### src/rtl/serial_add_ctrl_pkg.sv
// Shared types and constants for the bit-serial adder controller.
// Optional subtract support is enabled by defining SERIAL_SUB_EN.
package serial_add_ctrl_pkg;

    localparam int SA_WIDTH = 16;

    typedef enum logic [1:0] {
        ST_IDLE = 2'd0,
        ST_RUN  = 2'd1,
        ST_DONE = 2'd2
    } state_e;

    // Signed overflow: like-signed operands producing an opposite-signed result.
    function automatic logic ovf_f(
        input logic a_msb,
        input logic b_msb,
        input logic s_msb
    );
        return (a_msb == b_msb) && (s_msb != a_msb);
    endfunction

endpackage

### src/rtl/serial_add_ctrl_full_adder.sv
// Single-bit full adder cell shared by the serial adder datapath.
// Purely combinational.
module full_adder (
    input  logic in1,
    input  logic in2,
    input  logic cin,
    output logic sum,
    output logic cout
);

    assign sum  = in1 ^ in2 ^ cin;
    assign cout = (in1 & in2) | (in1 & cin) | (in2 & cin);

endmodule

### src/rtl/serial_add_ctrl.sv
// Bit-serial adder: one full_adder cell iterated LSB first over WIDTH cycles.
// Define SERIAL_SUB_EN to add the sub port (a - b via inverted b and carry-in 1).
module serial_add_ctrl
    import serial_add_ctrl_pkg::*;
#(
    parameter int WIDTH = SA_WIDTH
) (
    input  logic             clk,
    input  logic             rst,
    input  logic             start,
    input  logic [WIDTH-1:0] a,
    input  logic [WIDTH-1:0] b,
`ifdef SERIAL_SUB_EN
    input  logic             sub,
`endif
    output logic             busy,
    output logic             done,
    output logic [WIDTH-1:0] sum,
    output logic             cout,
    output logic             overflow
);

    localparam int CW = (WIDTH > 1) ? $clog2(WIDTH) : 1;
    localparam logic [CW-1:0] LAST = CW'(WIDTH - 1);

    state_e           state_q;
    logic [WIDTH-1:0] sa_q;
    logic [WIDTH-1:0] sb_q;
    logic [WIDTH-1:0] sr_q;
    logic [CW-1:0]    cnt_q;
    logic             carry_q;
    logic             busy_q;
    logic             done_q;
    logic [WIDTH-1:0] sum_q;
    logic             cout_q;
    logic             ovf_q;

    logic [WIDTH-1:0] sb_d;
    logic             carry_d;
    logic [WIDTH-1:0] sr_d;
    logic             fa_sum;
    logic             fa_cout;

`ifdef SERIAL_SUB_EN
    always_comb begin
        sb_d    = sub ? ~b : b;
        carry_d = sub;
    end
`else
    always_comb begin
        sb_d    = b;
        carry_d = 1'b0;
    end
`endif

    full_adder u_fa (
        .in1  (sa_q[0]),
        .in2  (sb_q[0]),
        .cin  (carry_q),
        .sum  (fa_sum),
        .cout (fa_cout)
    );

    assign sr_d = {fa_sum, sr_q[WIDTH-1:1]};

    always_ff @(posedge clk or posedge rst) begin
        if (rst) begin
            state_q <= ST_IDLE;
            sa_q    <= '0;
            sb_q    <= '0;
            sr_q    <= '0;
            cnt_q   <= '0;
            carry_q <= 1'b0;
            busy_q  <= 1'b0;
            done_q  <= 1'b0;
            sum_q   <= '0;
            cout_q  <= 1'b0;
            ovf_q   <= 1'b0;
        end else begin
            unique case (state_q)
                ST_IDLE: begin
                    if (start) begin
                        sa_q    <= a;
                        sb_q    <= sb_d;
                        carry_q <= carry_d;
                        cnt_q   <= '0;
                        busy_q  <= 1'b1;
                        state_q <= ST_RUN;
                    end
                end
                ST_RUN: begin
                    sr_q    <= sr_d;
                    sa_q    <= sa_q >> 1;
                    sb_q    <= sb_q >> 1;
                    carry_q <= fa_cout;
                    if (cnt_q == LAST) begin
                        // MSB step: operand bits still sit at position 0 here
                        sum_q   <= sr_d;
                        cout_q  <= fa_cout;
                        ovf_q   <= ovf_f(sa_q[0], sb_q[0], fa_sum);
                        done_q  <= 1'b1;
                        state_q <= ST_DONE;
                    end else begin
                        cnt_q <= cnt_q + 1'b1;
                    end
                end
                ST_DONE: begin
                    done_q  <= 1'b0;
                    busy_q  <= 1'b0;
                    state_q <= ST_IDLE;
                end
                default: begin
                    done_q  <= 1'b0;
                    busy_q  <= 1'b0;
                    state_q <= ST_IDLE;
                end
            endcase
        end
    end

    assign busy     = busy_q;
    assign done     = done_q;
    assign sum      = sum_q;
    assign cout     = cout_q;
    assign overflow = ovf_q;

endmodule
### config.mk
export PLATFORM = ihp-sg13g2
export DESIGN_NAME = serial_add_ctrl
export DESIGN_NICKNAME = d
export VERILOG_FILES = /design/src/rtl/serial_add_ctrl_pkg.sv /design/src/rtl/serial_add_ctrl_full_adder.sv /design/src/rtl/serial_add_ctrl.sv
export SDC_FILE = /design/constraint.sdc
export NUM_CORES = 1
export LEC_CHECK = 0
export ABC_AREA = 1
export BUFFER_PORTS_ARGS = -buffer_cell sg13g2_buf_2
export CAP_MARGIN = 5
export CORE_MARGIN = 20
export CORE_UTILIZATION = 45
export DETAILED_ROUTE_END_ITERATION = 10
export PLACE_DENSITY = 0.68
export SYNTH_ARGS = -nofsm -noshare
export SYNTH_HDL_FRONTEND = slang
export SYNTH_SLANG_ARGS = --single-unit
### constraint.sdc
create_clock -name clk -period 1.9 [get_ports clk]
set_input_delay 0.095 -clock clk [delete_from_list [all_inputs] [get_ports clk]]
set_output_delay 0.095 -clock clk [all_outputs]
set_load 0.01 [all_outputs]
==> reports/metrics.csv, run 1 <==
metric;value;unit
cp.required;2110;ps
hold_viol;0;
synth_comb_area_leader;simple AND/OR/NAND/NOR gates;
antenna_found_initial;0;
ys_seq_elements;74;
antenna_cells;0;
maxCapViolCount;0;
yosys.area.top_type_share;0.616;
yosysSeqAreaShare;0.616;
clock_sinks;74;
synth_common_cells;nand2_1 (124), dfrbpq_1 (74), o21ai_1 (22), a21oi_1 (21), nor2_1 (20);
synth.avg_cell_area;17.4;µm²
yosys_warnings;1;
grt_pass1_wl;15.8;mm
grt_pass1_vias;2635;
synth.distinct_cells;20;
grt_overflow;0;
relSlewSlack;0.875;
clock_latency;330;ps
drt-initial-drc-count;84;
synth_nets;373;
drive_above_1_share;0.190;
cp-end-kind;flop;
clockRootBuffer;buf_4;
synth_xor_area_frac;0.00247;
crit_fanout;8;
area_delta_synth_final;22.7;%
netlist_top_cells_area;dfrbpq_1 (62%), nand2_1 (15%), mux2_1 (4.3%);
fp.dieArea;23800;µm²
vias;2475;
syn_area;5890;µm²
ir_drop;9.90;mV
drc;0;
grt_usage;0.0587;
io_pins;55;
fp.dieW;154;µm
synth_top_flop_cell;dfrbpq_1;
fin_crit_sh;0.649;
start_kind;flop;
synth_compound_area_frac;0.0684;
port_buffers;54;
cts_made_buffers;17;
routed_wl;10.0;mm
drt_pass1_iterations;4;
cts_hold_buf;19;
wl_metal2;5.34;mm
path_class;reg -> reg;
synth_area_leader_cell;dfrbpq_1;
dp_hpwl;7.44;mm
wl_metal4;92;µm
p_per_area;768;nW/µm²
core_region_area;12500;µm²
synthMuxAreaShare;0.0431;
cts.reportedPaths.clkPinSlew;30;ps
syn_inst;338;
drt-wirelength-per-cell;22.1;µm
leakagePower;375;nW
taps;0;
fmax;0.811;GHz
cts_max_level;4;
viasPerCell;5.46;
rows;29;
die_h;154;µm
fin_crit;1230;ps
violations;fanout limit;
cts_tree;done;
cts_setup_buffers;0;
route.metal3.wl;4.57;mm
min_path_type;in -> reg;
finalNetCount;484;
setup_viol;0;
grt_max_degree;17;
cts_resized;0;
rsz0062_at_grt;no;
tightest_slew;315;ps
totalNegativeSetupSlack;0;ps
drv_slew;0;
maxUsedRoutingLayer;Metal4;
skew;2.56;ps
clk_path_buf_depth;2;
drtAntennaViolNets;0;
initial_core_util;0.472;
total_power;5.54;mW
status;finished with violations;
synth-simple-area-share;0.230;
drv_fanout;1;
arrival;1440;ps
gp_congestion;0.515;
synth_most_common_cell;nand2_1;
-- placed cells by master (no fill, tap or decap) --
cell type      instances
a21o_1                 1
inv_4                  1
inv_2                  1
buf_4                  1
buf_8                 16
inv_1                 18
dfrbpq_1              74
mux2_1                14
buf_1                 33
a21oi_1               21
nor3_2                 1
o21ai_1               22
dlygate4sd3_1         20
nand2_2               10
buf_2                 55
nand2b_1               2
nor2_2                 1
xnor2_1                1
nor2_1                20
nand3_1               17
nand2_1              124
-- cell type report --
class	count	area [µm²]
sequential	74	3630
clock buffer	17	392
inverter	14	83.5
fill	661	5250
clock inverter	6	32.7
timing repair buffer	108	1070
multi-input combinational	234	2020
-- metal layers --
metal	up-vias	track usage
Metal5	-	0
Metal4	0	0
Metal3	34	0.0985
Metal2	1073	0.141
Metal1	1368	-
-- path summary, 6_finish.rpt --
| kind | slack [ps] | to | cells past startpoint | start |
|---|---|---|---|---|
| setup / recovery | 670 | sr_q[5] | 6 | state_q[1] |
| hold / removal | 10 | sb_q[14] | 3 | b[14] |
| setup reg to reg | 670 | sr_q[5] | 6 | state_q[1] |
| hold reg to reg | 290 | sum[7] | 2 | sum[7] |
| max in group asynchronous | 1300 | sa_q[7] | 5 | rst |
| min in group asynchronous | 90 | sum[6] | 2 | rst |
-- registers in the layout, summed over array words and instances, names as in the netlist --
register / flops
overflow: 1
done: 1
busy: 1
carry_q: 1
cnt_q: 4
cout: 1
sb_q: 16
sum: 16
sr_q: 15
sa_q: 16
state_q: 2
-- kinds of logic after synthesis --
family,Yosys count
compound gates,44
xor+xnor,1
buf+inv,30
flops,74
mux,14
simple gates,175
-- worst max-delay path: stages, from the launching register on --
cell,delay [ps]
dfrbpq_1,210
inv_4,40
nand2_2,30
buf_1,170
buf_1,220
buf_1,240
mux2_1,210
-- power by group --
part | switching (mW) | total [mW] | internal (mW)
Combinational | 0.625 | 1.20 | 0.571
Sequential | 0.263 | 3.30 | 3.04
Clock | 0.406 | 1.05 | 0.643
-- metrics by stage --
stage	utilization	instance area [µm²]	hold WS (ps)	cells	worst slack [ps]
after floorplan	-	5890	194	338	309
after global placement	0.519	6470	269	410	722
after detailed placement	0.519	6470	267	410	684
after CTS	0.578	7210	1.46	452	663
after global routing	0.579	7220	3.03	453	584
final	0.579	7220	11.1	453	667
Note: power is estimated with default switching activity, not from simulation.
==> inputs of run 2 (changes only) <==
- clock period: 1.9 -> 1.25 ns (I/O delays scaled with it)
==> run 2 against run 1 <==
  * The run still ends with fanout limit unresolved
  * Setup slack got worse by 470 ps
  * Worst hold slack improved by 37 ps
  * Total power up 53%
  * Via count rose by 5.3%
  * Count of clock-buffer cells in the layout unchanged
  * Critical path depth is the same
  * Combinational power rose by 58%
  * Sequential cell count did not move
  * Fmax increased by 17%
  * Design area up 4.1%
  * Die area unchanged
==> reports/metrics.csv, run 2 (synthesized netlist as in run 1, its figures left out) <==
metric;value;unit;change
status;finished with violations;;unchanged
violations;fanout limit;;unchanged
crit_fanout;8;;unchanged
start_kind;flop;;unchanged
placed_cell_area;6560;µm²;was 6470 µm²
leakagePower;361;nW;was 375 nW
final_cell_mix;nand2_1 (124), dfrbpq_1 (74), buf_2 (61);;was nand2_1 (124), dfrbpq_1 (74), buf_2 (55)
drc;0;;unchanged
maxCapViolCount;0;;unchanged
grt_pass1_wl;16.7;mm;was 15.8 mm
fin_crit;1060;ps;was 1230 ps
cts_setup_buffers;0;;unchanged
crit_buf_inv;1;;was 4
cts_resized;0;;unchanged
cp_cell_sequence;nand2_1 > nor2_1 > nand3_1 > buf_1 > nand2_1 > nand2_1;;was inv_4 > nand2_2 > buf_1 > buf_1 > buf_1 > mux2_1
dp_hpwl;7.52;mm;was 7.44 mm
drv_slew;0;;unchanged
place_ws;209;ps;was 684 ps
rows;29;;unchanged
viasPerCell;5.49;;was 5.46
cp_slowest_stage_delay;210;ps;was 240 ps
die_h;154;µm;unchanged
drt_pass1_iterations;4;;unchanged
tightest_slew;277;ps;was 315 ps
setup_viol;0;;unchanged
drv_fanout;1;;unchanged
cts_tree;done;;unchanged
cts_made_buffers;17;;unchanged
fp.dieArea;23800;µm²;unchanged
finalNetCount;506;;was 484
totalNegativeSetupSlack;0;ps;unchanged
cts_hold_buf;33;;was 19
drive_above_1_share;0.198;;was 0.190
r2r_slack;190;ps;was 670 ps
clockRootBuffer;buf_4;;unchanged
whs;47.8;ps;was 11.1 ps
hold_viol;0;;unchanged
arrival;1270;ps;was 1440 ps
antenna_found_initial;0;;unchanged
min_path_type;in -> reg;;unchanged
instances_no_fill;475;;was 453
wl_metal4;199;µm;was 92 µm
wl_metal2;5.79;mm;was 5.34 mm
utilization;0.603;;was 0.579
dpl.cell_count;419;;was 410
critPathMostFrequentCell;nand2_1;;was buf_1
ir_drop;20.0;mV;was 9.90 mV
area_delta_synth_final;27.7;%;was 22.7%
clock_latency;330;ps;about the same
critical_path.slowest_cell;dfrbpq_1;;was buf_1
clock_sinks;74;;unchanged
cp-end-kind;flop;;unchanged
core_region_area;12500;µm²;unchanged
antenna_cells;0;;unchanged
route.metal3.wl;4.62;mm;was 4.57 mm
fin_ws;194;ps;was 667 ps
hold_depth;4;;was 3
fp.dieW;154;µm;unchanged
initial_core_util;0.472;;unchanged
relSlewSlack;0.889;;was 0.875
path_class;reg -> reg;;unchanged
grt_pass1_vias;2697;;was 2635
vias;2606;;was 2475
fmax;0.947;GHz;was 0.811 GHz
p_per_area;1130;nW/µm²;was 768 nW/µm²
gp_congestion;0.516;;was 0.515
drt-initial-drc-count;111;;was 84
cts.reportedPaths.clkPinSlew;30;ps;about the same
r2r_start;cnt_q[1];;was state_q[1]
rsz0062_at_grt;no;;unchanged
grt_overflow;0;;unchanged
grt_max_degree;17;;unchanged
io_pins;55;;unchanged
routed_wl;10.6;mm;was 10.0 mm
drtAntennaViolNets;0;;unchanged
reg2reg_to;sum[8];;was sr_q[5]
fin_area;7520;µm²;was 7220 µm²
final_common_cell;nand2_1;;unchanged
critical-path-top-delay-family;simple AND/OR/NAND/NOR gates;;was buffers and inverters
cp.required;1460;ps;was 2110 ps
fin_crit_sh;0.845;;was 0.649
total_power;8.49;mW;was 5.54 mW
min-delay-start;start;;was b[14]
worstHoldEndpoint;cnt_q[3];;was sb_q[14]
cts_max_level;4;;unchanged
port_buffers;54;;unchanged
skew;5.39;ps;was 2.56 ps
reg2reg_depth;6;;unchanged
clk_path_buf_depth;2;;unchanged
taps;0;;unchanged
drt-wirelength-per-cell;22.3;µm;was 22.1 µm
grt_usage;0.0621;;was 0.0587
-- run 2: cell type report --
cell class                      instances  area, µm²
Sequential cell                        74       3630
Multi-Input combinational cell        234       2020
Inverter                               14       85.3
Clock inverter                          6       32.7
Timing Repair Buffer                  130       1360
Fill cell                             652       4950
Clock buffer                           17        392
-- run 2: tightest hold or removal path: cells and delay by family --
kind | cells | cell delay, ps
buf+inv | 1 | 60
compound gates | 1 | 50
simple gates | 2 | 140
-- run 2: report_power, final --
group	internal (mW)	total, mW	switching (mW)
Sequential	4.61	5.01	0.392
Clock	0.978	1.59	0.611
Combinational	0.916	1.89	0.973
-- run 2: worst max path at each step --
stage | startpoint | end | slack (ps) | depth (start not counted)
global route | state_q[0] | sb_q[5] | 100 | 6
CTS | cnt_q[0] | sum[8] | 190 | 6
finish | cnt_q[1] | sum[8] | 190 | 6
global placement | state_q[1] | sb_q[6] | 220 | 7
detailed placement | cnt_q[1] | sum[7] | 210 | 6
floorplan | rst | busy | 340 | 1
-- run 2: routing by layer --
metal | share of wire | GRT usage | vias to the layer above
Metal5 | 0 | 0 | -
Metal4 | 0.019 | 0 | 0
Metal3 | 0.44 | 0.0990 | 42
Metal2 | 0.55 | 0.156 | 1143
Metal1 | - | - | 1421
